### config.mk
export PLATFORM = ihp-sg13g2
export DESIGN_NAME = vid_mem_arbiter
export DESIGN_NICKNAME = d
export VERILOG_FILES = /design/src/rtl/vid_pkg.sv /design/src/rtl/vid_mem_arbiter.sv
export SDC_FILE = /design/constraint.sdc
export NUM_CORES = 1
export LEC_CHECK = 0
export BUFFER_PORTS_ARGS = -buffer_cell sg13g2_buf_2
export CORE_MARGIN = 24
export CORE_UTILIZATION = 50
export CTS_CLUSTER_SIZE = 5
export DETAILED_ROUTE_END_ITERATION = 6
export GPL_ROUTABILITY_DRIVEN = 0
export PLACE_DENSITY = 0.8
export SYNTH_ARGS = -nofsm -noshare
export SYNTH_HDL_FRONTEND = slang
export SYNTH_SLANG_ARGS = --single-unit
### constraint.sdc
create_clock -name clk -period 2.15 [get_ports clk]
set_input_delay 0.43 -clock clk [delete_from_list [all_inputs] [get_ports clk]]
set_output_delay 0.43 -clock clk [all_outputs]
set_load 0.03 [all_outputs]
### src/rtl/vid_pkg.sv
`default_nettype none
// ============================================================================
//  Module      : vid_pkg
//  Description : Shared defaults and encodings for the video/main SRAM arbiter.
//  Revision    : 1.0 - initial release
// ============================================================================
package vid_pkg;

   localparam int VID_ADR_W   = 18;
   localparam int VID_DATA_W  = 32;
   localparam int VID_ACC_CYC = 2;

   typedef enum logic [1:0] {
      ST_IDLE = 2'd0,
      ST_ACC  = 2'd1,
      ST_DONE = 2'd2
   } state_e;

   typedef enum logic [0:0] {
      OWN_CPU = 1'b0,
      OWN_VID = 1'b1
   } owner_e;

endpackage
`default_nettype wire

### src/rtl/vid_mem_arbiter.sv
`default_nettype none
// ============================================================================
//  Module      : vid_mem_arbiter
//  Description : Single-port SRAM arbiter; display refill has priority over CPU.
//  Revision    : 1.0 - initial release
// ============================================================================
module vid_mem_arbiter
   import vid_pkg::*;
#(
   parameter int ADR_W   = VID_ADR_W,
   parameter int DATA_W  = VID_DATA_W,
   parameter int ACC_CYC = VID_ACC_CYC
) (
   input  logic              clk,
   input  logic              rst,
   input  logic              cpu_req,
   input  logic              cpu_we,
   input  logic [ADR_W-1:0]  cpu_adr,
   input  logic [DATA_W-1:0] cpu_wdata,
   input  logic [3:0]        cpu_be,
   output logic              cpu_ack,
   output logic [DATA_W-1:0] cpu_rdata,
   input  logic              vid_req,
   input  logic [ADR_W-1:0]  vid_adr,
   output logic              vid_valid,
   output logic [DATA_W-1:0] vid_data,
   output logic              vid_ovf,
   output logic [ADR_W-1:0]  sram_adr,
   output logic [DATA_W-1:0] sram_wdata,
   output logic              sram_oe_d,
   output logic              sram_we,
   output logic [3:0]        sram_be,
   input  logic [DATA_W-1:0] sram_rdata
);

   localparam int               CNT_W  = $clog2(ACC_CYC);
   localparam logic [CNT_W-1:0] C_LAST = CNT_W'(ACC_CYC - 1);

   state_e            state_q, state_d;
   owner_e            owner_q, owner_d;
   logic              wr_q, wr_d;
   logic [CNT_W-1:0]  cnt_q, cnt_d;
   logic              pend_q, pend_d;
   logic [ADR_W-1:0]  pend_adr_q, pend_adr_d;
   logic              ovf_q, ovf_d;
   logic [ADR_W-1:0]  adr_q, adr_d;
   logic [DATA_W-1:0] wdata_q, wdata_d;
   logic [3:0]        be_q, be_d;
   logic              oe_q, oe_d;
   logic              we_q, we_d;
   logic              ack_q, ack_d;
   logic [DATA_W-1:0] cpu_rdata_q, cpu_rdata_d;
   logic              vvalid_q, vvalid_d;
   logic [DATA_W-1:0] vid_data_q, vid_data_d;
   logic              grant_vid, grant_cpu;

   always_ff @(posedge clk) begin
      if (rst) begin
         state_q     <= ST_IDLE;
         owner_q     <= OWN_CPU;
         wr_q        <= 1'b0;
         cnt_q       <= '0;
         pend_q      <= 1'b0;
         pend_adr_q  <= '0;
         ovf_q       <= 1'b0;
         adr_q       <= '0;
         wdata_q     <= '0;
         be_q        <= '0;
         oe_q        <= 1'b0;
         we_q        <= 1'b0;
         ack_q       <= 1'b0;
         cpu_rdata_q <= '0;
         vvalid_q    <= 1'b0;
         vid_data_q  <= '0;
      end else begin
         state_q     <= state_d;
         owner_q     <= owner_d;
         wr_q        <= wr_d;
         cnt_q       <= cnt_d;
         pend_q      <= pend_d;
         pend_adr_q  <= pend_adr_d;
         ovf_q       <= ovf_d;
         adr_q       <= adr_d;
         wdata_q     <= wdata_d;
         be_q        <= be_d;
         oe_q        <= oe_d;
         we_q        <= we_d;
         ack_q       <= ack_d;
         cpu_rdata_q <= cpu_rdata_d;
         vvalid_q    <= vvalid_d;
         vid_data_q  <= vid_data_d;
      end
   end

   always_comb begin
      state_d     = state_q;
      owner_d     = owner_q;
      wr_d        = wr_q;
      cnt_d       = cnt_q;
      pend_d      = pend_q;
      pend_adr_d  = pend_adr_q;
      ovf_d       = ovf_q | (vid_req & pend_q);
      adr_d       = adr_q;
      wdata_d     = wdata_q;
      be_d        = be_q;
      oe_d        = oe_q;
      we_d        = we_q;
      ack_d       = 1'b0;
      cpu_rdata_d = cpu_rdata_q;
      vvalid_d    = 1'b0;
      vid_data_d  = vid_data_q;
      grant_vid   = 1'b0;
      grant_cpu   = 1'b0;

      // A refill not granted this cycle is parked; a newer one overwrites it.
      if (vid_req) begin
         pend_d     = 1'b1;
         pend_adr_d = vid_adr;
      end

      case (state_q)
         ST_IDLE, ST_DONE: begin
            grant_vid = vid_req | pend_q;
            // The DONE cycle of a CPU access still sees the old cpu_req level.
            grant_cpu = !grant_vid && cpu_req &&
                        !(state_q == ST_DONE && owner_q == OWN_CPU);
            oe_d = 1'b0;
            we_d = 1'b0;
            if (grant_vid) begin
               pend_d  = 1'b0;
               state_d = ST_ACC;
               owner_d = OWN_VID;
               wr_d    = 1'b0;
               cnt_d   = '0;
               adr_d   = vid_req ? vid_adr : pend_adr_q;
               be_d    = 4'hF;
            end else if (grant_cpu) begin
               state_d = ST_ACC;
               owner_d = OWN_CPU;
               wr_d    = cpu_we;
               cnt_d   = '0;
               adr_d   = cpu_adr;
               be_d    = cpu_we ? cpu_be : 4'hF;
               wdata_d = cpu_wdata;
               oe_d    = cpu_we;
               we_d    = cpu_we;
            end else begin
               state_d = ST_IDLE;
            end
         end
         ST_ACC: begin
            if (cnt_q == C_LAST) begin
               state_d = ST_DONE;
               oe_d    = 1'b0;
               we_d    = 1'b0;
               if (owner_q == OWN_CPU) begin
                  ack_d = 1'b1;
                  if (!wr_q) cpu_rdata_d = sram_rdata;
               end else begin
                  vvalid_d   = 1'b1;
                  vid_data_d = sram_rdata;
               end
            end else begin
               cnt_d = cnt_q + 1'b1;
               // Strobe drops for the final cycle to give the SRAM data hold.
               we_d  = wr_q && ((int'(cnt_q) + 1) < (ACC_CYC - 1));
            end
         end
         default: state_d = ST_IDLE;
      endcase
   end

   assign cpu_ack    = ack_q;
   assign cpu_rdata  = cpu_rdata_q;
   assign vid_valid  = vvalid_q;
   assign vid_data   = vid_data_q;
   assign vid_ovf    = ovf_q;
   assign sram_adr   = adr_q;
   assign sram_wdata = wdata_q;
   assign sram_oe_d  = oe_q;
   assign sram_we    = we_q;
   assign sram_be    = be_q;

endmodule
`default_nettype wire

==> results.tsv, run 1 <==
stage	metric	value	unit
clock_network	root buf cell	buf_8	
timing	skew final	0.00540	ns
critical_path	Setup Crit Path Kind	reg2reg	
critical_path	crit path DAT	1.72	ns
drt	Metal2 wire length	15800	µm
critical_path	R2R depth	6	
critical_path	Max FO, Critical Path	8	
run_status	failing checks	max-fanout violations	
drt	via/cell ratio	5.11	
critical_path	R2R Setup Slk	0.67	ns
finish	share of cells above drive strength 1	0.306	
drt	final WL	28800	µm
timing	Tcrit/Tclk final	0.690	
critical_path	cell mode on critical path	buf_1	
critical_path	Setup crit end	cpu_rdata[31]$_SDFFE_PP0P_	
clock_network	maximum level of the CTS H-tree	5	
critical_path	CP top delay family	simple AND/OR/NAND/NOR gates	
drt	Metal3 wire len	12700	µm
grt	largest net degree at the start of global routing	17	
placement	placed cell area	15400	µm²
drt	Post-DRT Antenna Nets	0	
die	number of tapcells	0	
clock_network	CTS Buffer Depth	3	
clock_network	cts hold-fix bufs	0	
yosys	Post-Syn Area	12300	µm²
drt	drt wl/cell	25.2	µm
drt	First DRT Iteration DRCs	246	
die	Die Height	205	µm
min_path	hold crit path type	in2reg	
yosys	leading area contributor after synthesis	dfrbpq_1	
yosys	main area contributors after synthesis	dfrbpq_1 59%, nand2_1 11%, a21oi_1 6.6%	
critical_path	critical path depth	6	
timing	Max Slew Vio Count	0	
clock_network	Setup Fix Bufs, Post-CTS	0	
run_status	status	complete, but fails checks	
critical_path	critical path buffer and inverter count	2	
timing	Final setup viols	0	
finish	antenna cells	0	
finish	final core occ	0.718	
critical_path	slowest cell delay on critical path	0.37	ns
drt	Metal4 WL	362	µm
power_and_ir_drop	PwrDens	446	nW/µm²
finish	Final nets	1243	
placement	I/O Buffers	231	
timing	final hold violation count	0	
die	starting density of the core	0.519	
timing	max-fanout violation count	1	
critical_path	CP endpoint kind	flop	
drt	routed vias	5850	
clock_network	CTS Sinks	147	
finish	area grow syn2layout	38.3	%
grt	first-pass GRT wire length	43300	µm
power_and_ir_drop	Leak	538	nW
yosys	sequential area share after synthesis	0.586	
min_path	WHS Path Cells	3	
timing	Period minus WS final	1.48	ns
timing	headroom to the max-slew limit	0.836	
flow_run	Max Cap Viol	0	
critical_path	crit path cell chain	nand3b_1 -> nor3_2 -> buf_1 -> buf_1 -> nand2_1 -> a21oi_1	
drt	1st-pass router iterations	4	
timing	total negative slack	0	ns
finish	most common cell after layout, fill and taps aside	buf_2	
yosys	Syn Inst Count	686	
die	# IOs	232	
power_and_ir_drop	Peak supply drop	0.00878	V
clock_network	CTS tree	built	
critical_path	FF-to-FF Start	state_q[0]$_SDFFE_PP0P_	
grt	vias in the first global route	6172	
finish	design area	17000	µm²
timing	RSZ-0062 raised after global routing	no	
finish	most frequent cells in the layout	234 x buf_2, 181 x nand2_1, 147 x dfrbpq_1, 147 x tiehi, 90 x a21oi_1	
yosys	share of the synthesized area in the top cell type	0.586	
critical_path	crit path launch type	flop	
die	Die W	205	µm
grt	GRT overflow	0	
yosys	Synth Warn #	1	
grt	initial antenna violation count	0	
die	Die ar.	41900	µm²
clock_network	number of CTS-inserted buffers	49	
yosys	average size of a mapped cell	17.9	µm²
clock_network	Clock Latency Late Sink	0.37	ns
critical_path	critical path launch point	state_q[0]$_SDFFE_PP0P_	
drt	DRC	0	
critical_path	Worst EP required	2.38	ns
clock_network	Post-CTS Resized	0	
die	Core Region	23700	µm²
clock_network	Reg clk slew, reported paths	0.03	ns
critical_path	reg2reg end	cpu_rdata[31]$_SDFFE_PP0P_	
yosys	Yosys reg bits	147	
critical_path	CP max-delay cell	nor3_2	
grt	GRT Total Usage	0.0911	
yosys	Yosys cell types	29	
die	std cell rows	40	
timing	worst-margin pin slew	0.411	ns
placement	Final HPWL DP	23300	µm
timing	Max Fclk	674	MHz
==> logic make-up (layout without fill, tap and decap cells) <==
group / Yosys count / count (layout) / share of synthesized area
simple gates: 304 / 304 / 0.208
compound gates: 157 / 157 / 0.129
flops: 147 / 147 / 0.586
buf+inv: 59 / 372 / 0.0492
mux: 18 / 18 / 0.0266
other cells: 1 / 147 / 0.000590
==> worst min-delay path, stage by stage <==
cell and delay [ns]:
buf_2 0.06, nand2_1 0.03, a21oi_1 0.05
==> layout make-up <==
type / count / area [µm²]
sequential: 147 / 7200
fill: 1084 / 6660
multi-input combinational: 479 / 4480
timing repair buffer: 307 / 2660
clock buffer: 49 / 1500
tie: 147 / 1070
clock inverter: 13 / 70.8
inverter: 3 / 16.3
==> state kept, by name, summed over array words and instances (netlist names), 2 cells and up <==
name	count
sram_be	4
vid_data	32
pend_adr_q	18
cpu_rdata	32
state_q	2
sram_adr	18
sram_wdata	32
==> metrics by stage <==
| stage | setup WS [ns] | cells | power, mW | hold slack, ns |
|---|---|---|---|---|
| final | 0.666 | 1145 | 7.58 | 0.232 |
| after global routing | 0.540 | 1145 | 7.81 | 0.205 |
| after CTS | 0.629 | 1145 | 7.61 | 0.187 |
| after detailed placement | 0.637 | 1083 | 4.41 | 0.284 |
| after global placement | 0.682 | 1083 | 4.40 | 0.271 |
| after floorplan | 0.967 | 832 | 4.21 | 0.282 |
==> worst min-delay path by stage <==
stage,to,start,slack (ns)
6_report,sram_wdata[23]$_SDFFE_PP0P_,cpu_wdata[23],0.23
2_1_floorplan,cpu_ack$_SDFF_PP0_,owner_q$_SDFFE_PP0P_,0.28
3_5_place_dp,vid_ovf$_SDFF_PP0_,vid_ovf$_SDFF_PP0_,0.28
4_1_cts,cpu_rdata[22]$_SDFFE_PP0P_,sram_rdata[22],0.19
3_3_place_gp,vid_ovf$_SDFF_PP0_,vid_ovf$_SDFF_PP0_,0.27
5_1_grt,cpu_rdata[23]$_SDFFE_PP0P_,sram_rdata[23],0.21
==> synth_stat cells <==
cell type and n:
a21oi_2 30, a22oi_1 1, buf_4 10, mux2_1 18
nand4_1 1, nand2_1 181, buf_8 5, nand2_2 30
and3_1 1, buf_1 26, nor2b_1 4, nor2_2 1
inv_1 3, nor3_1 7, nor2_1 12, nand2b_1 38
nor2b_2 1, dfrbpq_1 147, nand2b_2 1, or2_1 2
nor3_2 1, o21ai_1 36, nand3_1 3, nand3b_1 19
or3_2 1, a21oi_1 90, tiehi 1, buf_2 15
or2_2 1
==> per-layer routing <==
layer / vias up / GRT usage / part of all wire
Metal1: 3142 / - / -
Metal2: 2624 / 0.230 / 0.55
Metal3: 84 / 0.144 / 0.44
Metal4: 0 / 0 / 0.013
Metal5: - / 0 / 0
==> power by group <==
group	switching, mW	total [mW]	internal, mW
clock	0.971	3.19	2.22
sequential	0.0403	3.88	3.84
combinational	0.309	0.504	0.195
Note: power is estimated with default switching activity, not from simulation.
==> run 2: changes to the inputs <==
- clock period: 2.15 -> 1.48 ns (I/O delays scaled with it)
==> results.tsv, run 2 (synthesis gave the netlist of run 1 again) <==
stage	metric	value	unit	change
run_status	status	complete, but fails checks		
run_status	failing checks	max-fanout violations		
power_and_ir_drop	Leak	532	nW	-1.1%
clock_network	maximum level of the CTS H-tree	5		unchanged
clock_network	Reg clk slew, reported paths	0.03	ns	about the same
timing	Max Slew Vio Count	0		unchanged
drt	Metal2 wire length	15500	µm	-1.7%
finish	multi-input logic area	4480	µm²	unchanged
finish	share of cells above drive strength 1	0.313		+0.00769
timing	Tcrit/Tclk final	0.854		+0.164
die	std cell rows	40		unchanged
timing	Max Fclk	791	MHz	+17%
clock_network	cts hold-fix bufs	0		unchanged
clock_network	Clock Latency Late Sink	0.37	ns	about the same
clock_network	CTS tree	built		
finish	most frequent cells in the layout	243 x buf_2, 181 x nand2_1, 147 x dfrbpq_1, 147 x tiehi, 90 x a21oi_1		
drt	final WL	29000	µm	+0.56%
timing	skew final	0.00554	ns	+0.000135 ns
power_and_ir_drop	overall power	11.0	mW	+45%
clock_network	root buf cell	buf_8		
drt	Post-DRT Antenna Nets	0		unchanged
clock_network	number of CTS-inserted buffers	49		unchanged
grt	GRT Total Usage	0.0916		+0.000508
critical_path	CP endpoint kind	flop		
flow_run	Max Cap Viol	0		unchanged
grt	largest net degree at the start of global routing	17		unchanged
critical_path	CP max-delay cell	or3_2		
timing	Period minus WS final	1.26	ns	-0.220 ns
placement	Final HPWL DP	23400	µm	+0.73%
finish	FF+latch area	7200	µm²	unchanged
drt	DRC	0		unchanged
clock_network	Post-CTS Resized	0		unchanged
critical_path	crit path launch type	flop		
drt	via/cell ratio	5.07		-0.78%
timing	max-fanout violation count	1		unchanged
drt	drt wl/cell	25.2	µm	about the same
drt	1st-pass router iterations	7		+3
timing	final hold violation count	0		unchanged
finish	antenna cells	0		unchanged
clock_network	CTS Sinks	147		unchanged
finish	Filler cells	1078		-0.55%
die	number of tapcells	0		unchanged
timing	Final setup viols	0		unchanged
timing	worst-margin pin slew	0.278	ns	-0.133 ns
drt	routed vias	5840		-0.17%
critical_path	Max FO, Critical Path	8		unchanged
die	Die W	205	µm	unchanged
drt	Metal3 wire len	12700	µm	-0.13%
timing	headroom to the max-slew limit	0.889		+0.0529
power_and_ir_drop	Peak supply drop	0.0215	V	+150%
critical_path	slowest cell delay on critical path	0.32	ns	-0.05 ns
die	starting density of the core	0.519		unchanged
die	Core Region	23700	µm²	unchanged
critical_path	Worst EP required	1.72	ns	-0.66 ns
clock_network	CTS Buffer Depth	3		unchanged
drt	Metal4 WL	816	µm	+130%
clock_network	Setup Fix Bufs, Post-CTS	0		unchanged
min_path	hold crit path type	in2reg		
critical_path	crit path DAT	1.50	ns	-0.22 ns
placement	I/O Buffers	231		unchanged
finish	Final nets	1250		+0.56%
critical_path	Setup Crit Path Kind	reg2reg		
grt	initial antenna violation count	0		unchanged
die	Die ar.	41900	µm²	unchanged
die	Die Height	205	µm	unchanged
grt	GRT overflow	0		unchanged
finish	most common cell after layout, fill and taps aside	buf_2		
timing	RSZ-0062 raised after global routing	no		
die	# IOs	232		unchanged
grt	vias in the first global route	6172		unchanged
timing	total negative slack	0	ns	unchanged
critical_path	crit path cell chain	nand3b_1 -> or3_2 -> buf_1 -> nand2_1 -> a21oi_2		
drt	First DRT Iteration DRCs	273		+11%
grt	first-pass GRT wire length	43400	µm	+0.27%
power_and_ir_drop	PwrDens	644	nW/µm²	+44%
finish	area grow syn2layout	39.1	%	
## run 2: worst paths after layout
path / startpoint / to / slack [ns] / cells past startpoint
min reg2reg: vid_ovf$_SDFF_PP0_ / vid_ovf$_SDFF_PP0_ / 0.29 / 2
max: state_q[0]$_SDFFE_PP0P_ / cpu_rdata[18]$_SDFFE_PP0P_ / 0.22 / 5
max reg2reg: state_q[0]$_SDFFE_PP0P_ / cpu_rdata[18]$_SDFFE_PP0P_ / 0.22 / 5
min: cpu_wdata[31] / sram_wdata[31]$_SDFFE_PP0P_ / 0.1 / 3
## run 2: per-stage QoR
step           hold slack (ns)  std cells  area (µm²)  setup WS (ns)   util
2_1_floorplan            0.282        832       13400          0.431      -
3_3_place_gp             0.277       1090       15500          0.242  0.656
3_5_place_dp             0.285       1090       15500          0.177  0.656
4_1_cts                 0.0673       1152       17100          0.200  0.723
5_1_grt                 0.0669       1152       17100          0.115  0.723
6_report                0.0953       1152       17100          0.216  0.723
## run 2: layout make-up
class	count	area share
Timing Repair Buffer	314	0.161
Tie cell	147	0.0624
Inverter	3	0.000955
Multi-Input combinational cell	479	0.262
Clock buffer	49	0.0880
Clock inverter	13	0.00414
Sequential cell	147	0.421
## run 2: power by group
group	internal [mW]	switching [mW]	total, mW
clock network	3.23	1.40	4.62
registers	5.58	0.0591	5.64
logic	0.294	0.451	0.744
## run 2: routing by layer
layer | part of all wire | up-vias | global-route usage
Metal3 | 0.44 | 119 | 0.144
Metal4 | 0.028 | 0 | 0
Metal1 | - | 3148 | -
Metal5 | 0 | - | 0
Metal2 | 0.53 | 2573 | 0.232
## run 2: critical path, delay by kind of cell, from the launching register on
| family | cells | cell delay, ns |
|---|---|---|
| AOI/OAI and AO/OA | 1 | 0.06 |
| and+or+nand+nor | 3 | 0.66 |
| DFF | 1 | 0.23 |
| buffers and inverters | 1 | 0.18 |
==> run 3: changes to the inputs <==
- CORE_UTILIZATION: 50 -> 40
- PLACE_DENSITY: 0.8 -> 0.66
==> results.tsv, run 3 (synthesis gave the netlist of run 1 again) <==
stage	metric	value	unit	change
run_status	status	complete, but fails checks		
run_status	failing checks	max-fanout violations		
drt	Metal2 wire length	16100	µm	+4.1%
grt	largest net degree at the start of global routing	17		unchanged
finish	design area	17100	µm²	+0.12%
finish	most common cell after layout, fill and taps aside	buf_2		
critical_path	crit path DAT	1.48	ns	-0.02 ns
clock_network	maximum level of the CTS H-tree	5		unchanged
critical_path	R2R depth	5		unchanged
drt	final WL	29500	µm	+1.9%
placement	Post-Place Cells	1093		+0.28%
finish	final cell count without fillers	1155		+0.26%
timing	RSZ-0062 raised after global routing	no		
die	Die W	223	µm	+9.0%
min_path	WHS Path Cells	3		unchanged
finish	Final nets	1253		+0.24%
placement	Final HPWL DP	23900	µm	+2.0%
placement	placed cell area	15500	µm²	+0.13%
power_and_ir_drop	Pint	9.10	mW	about the same
die	std cell rows	45		+13%
grt	GRT Total Usage	0.0785		-0.0131
grt	first-pass GRT wire length	44600	µm	+2.6%
power_and_ir_drop	Sw Ratio	0.174		+0.00125
power_and_ir_drop	Switching Power	1.92	mW	+0.88%
grt	initial antenna violation count	0		unchanged
power_and_ir_drop	clock share of power	0.421		about the same
die	Core Region	29800	µm²	+26%
critical_path	FF-to-FF Start	state_q[0]$_SDFFE_PP0P_		
clock_network	CTS Buffer Depth	3		unchanged
finish	Filler cells	1645		+53%
die	starting density of the core	0.412		-0.107
critical_path	critical path buffer and inverter count	1		unchanged
drt	drt wl/cell	25.6	µm	+1.6%
min_path	Hold Crit Start	cpu_wdata[31]		
flow_run	Max Cap Viol	0		unchanged
die	number of tapcells	0		unchanged
placement	pre-CTS setup slack	0.170	ns	-0.00606 ns
die	Die ar.	49900	µm²	+19%
timing	Period minus WS final	1.25	ns	-0.0150 ns
finish	share of cells above drive strength 1	0.312		-0.00168
timing	final hold violation count	0		unchanged
critical_path	slowest cell delay on critical path	0.26	ns	-0.06 ns
critical_path	CP max-delay cell	nand3b_1		
timing	Max Slew Vio Count	0		unchanged
timing	Final setup viols	0		unchanged
critical_path	reg2reg end	vid_data[5]$_SDFFE_PP0P_		
drt	Post-DRT Antenna Nets	0		unchanged
min_path	Hold EP	sram_wdata[31]$_SDFFE_PP0P_		
min_path	hold crit path type	in2reg		
drt	Metal3 wire len	13200	µm	+4.0%
drt	via/cell ratio	4.95		-2.4%
die	Die Height	223	µm	+9.0%
power_and_ir_drop	Sequential Power Share	0.511		about the same
power_and_ir_drop	PwrDens	644	nW/µm²	about the same
finish	antenna cells	0		unchanged
critical_path	critical path launch point	state_q[0]$_SDFFE_PP0P_		
critical_path	Setup Crit Path Kind	reg2reg		
timing	Max Fclk	801	MHz	+1.2%
timing	worst-margin pin slew	0.258	ns	-0.0199 ns
clock_network	Setup Fix Bufs, Post-CTS	0		unchanged
clock_network	number of CTS-inserted buffers	49		unchanged
clock_network	Clock Latency Late Sink	0.37	ns	about the same
critical_path	CP top delay family	simple AND/OR/NAND/NOR gates		
timing	headroom to the max-slew limit	0.897		+0.00795
grt	GRT overflow	0		unchanged
clock_network	Post-CTS Resized	0		unchanged
drt	First DRT Iteration DRCs	201		-26%
placement	I/O Buffers	231		unchanged
power_and_ir_drop	Comb power frac	0.067		about the same
power_and_ir_drop	overall power	11.0	mW	+0.15%
clock_network	root buf cell	buf_8		
timing	max-fanout violation count	1		unchanged
timing	skew final	0.00552	ns	-0.0000217 ns
die	# IOs	232		unchanged
finish	area grow syn2layout	39.3	%	
power_and_ir_drop	Peak supply drop	0.0133	V	-38%
grt	vias in the first global route	6161		-0.18%
drt	DRC	0		unchanged
timing	total negative slack	0	ns	unchanged
critical_path	R2R Setup Slk	0.23	ns	about the same
clock_network	CTS Sinks	147		unchanged
timing	Tcrit/Tclk final	0.844		-0.0101
clock_network	cts hold-fix bufs	0		unchanged
critical_path	crit path cell chain	nand3b_1 -> nor2_2 -> buf_1 -> nand2_1 -> a21oi_1		
timing	final worst setup slack	0.231	ns	+0.0150 ns
critical_path	Max FO, Critical Path	8		unchanged
critical_path	Worst EP required	1.71	ns	about the same
finish	most frequent cells in the layout	242 x buf_2, 181 x nand2_1, 147 x dfrbpq_1, 147 x tiehi, 90 x a21oi_1		
critical_path	crit path launch type	flop		
power_and_ir_drop	Leak	897	nW	+68%
drt	routed vias	5715		-2.1%
drt	1st-pass router iterations	4		-3
clock_network	Reg clk slew, reported paths	0.03	ns	about the same
clock_network	CTS tree	built		
drt	Metal4 WL	215	µm	-74%
critical_path	CP endpoint kind	flop		
==> run 3: power groups by stage <==
stage | combinational (mW) | clock (mW) | sequential, mW
floorplan | 0.338 | 0 | 5.78
global placement | 0.738 | 0 | 5.68
detailed placement | 0.742 | 0 | 5.68
CTS | 0.745 | 4.71 | 5.64
global route | 0.815 | 4.92 | 5.65
finish | 0.741 | 4.65 | 5.64
==> run 3: worst max-delay path by stage <==
stage                                 to  slack, ns  cells past startpoint
3_5_place_dp   sram_adr[11]$_SDFFE_PP0P_       0.17                      8
2_1_floorplan  sram_adr[10]$_SDFFE_PP0P_       0.43                      7
6_report        vid_data[5]$_SDFFE_PP0P_       0.23                      5
5_1_grt         vid_data[5]$_SDFFE_PP0P_       0.05                      5
3_3_place_gp   sram_adr[11]$_SDFFE_PP0P_       0.19                      8
4_1_cts         vid_data[5]$_SDFFE_PP0P_       0.17                      5
==> run 3: routing by layer <==
layer / global-route usage / up-vias / part of all wire
Metal1: - / 3166 / -
Metal5: 0 / - / 0
Metal3: 0.128 / 29 / 0.45
Metal2: 0.193 / 2520 / 0.55
Metal4: 0 / 0 / 0.0073
==> run 3: area by class of cell <==
cell class,instances,area (µm²),area share
Multi-Input combinational cell,479,4480,0.262
Clock buffer,49,1500,0.0879
Sequential cell,147,7200,0.421
Inverter,3,16.3,0.000954
Clock inverter,13,70.8,0.00413
Tie cell,147,1070,0.0623
Timing Repair Buffer,317,2780,0.162
==> run 3: worst register-to-register path: cells and delay by family, from the launching register on <==
family                 cells  stage delay (ns)
and+or+nand+nor            3             0.59
DFF                        1             0.23
buffers and inverters      1             0.22
AOI/OAI and AO/OA          1             0.08
==> run 3: metrics by stage <==
step | hold WS [ns] | utilization
floorplan | 0.282 | -
global placement | 0.282 | 0.522
detailed placement | 0.288 | 0.522
CTS | 0.0673 | 0.574
global route | 0.0615 | 0.574
finish | 0.0967 | 0.574
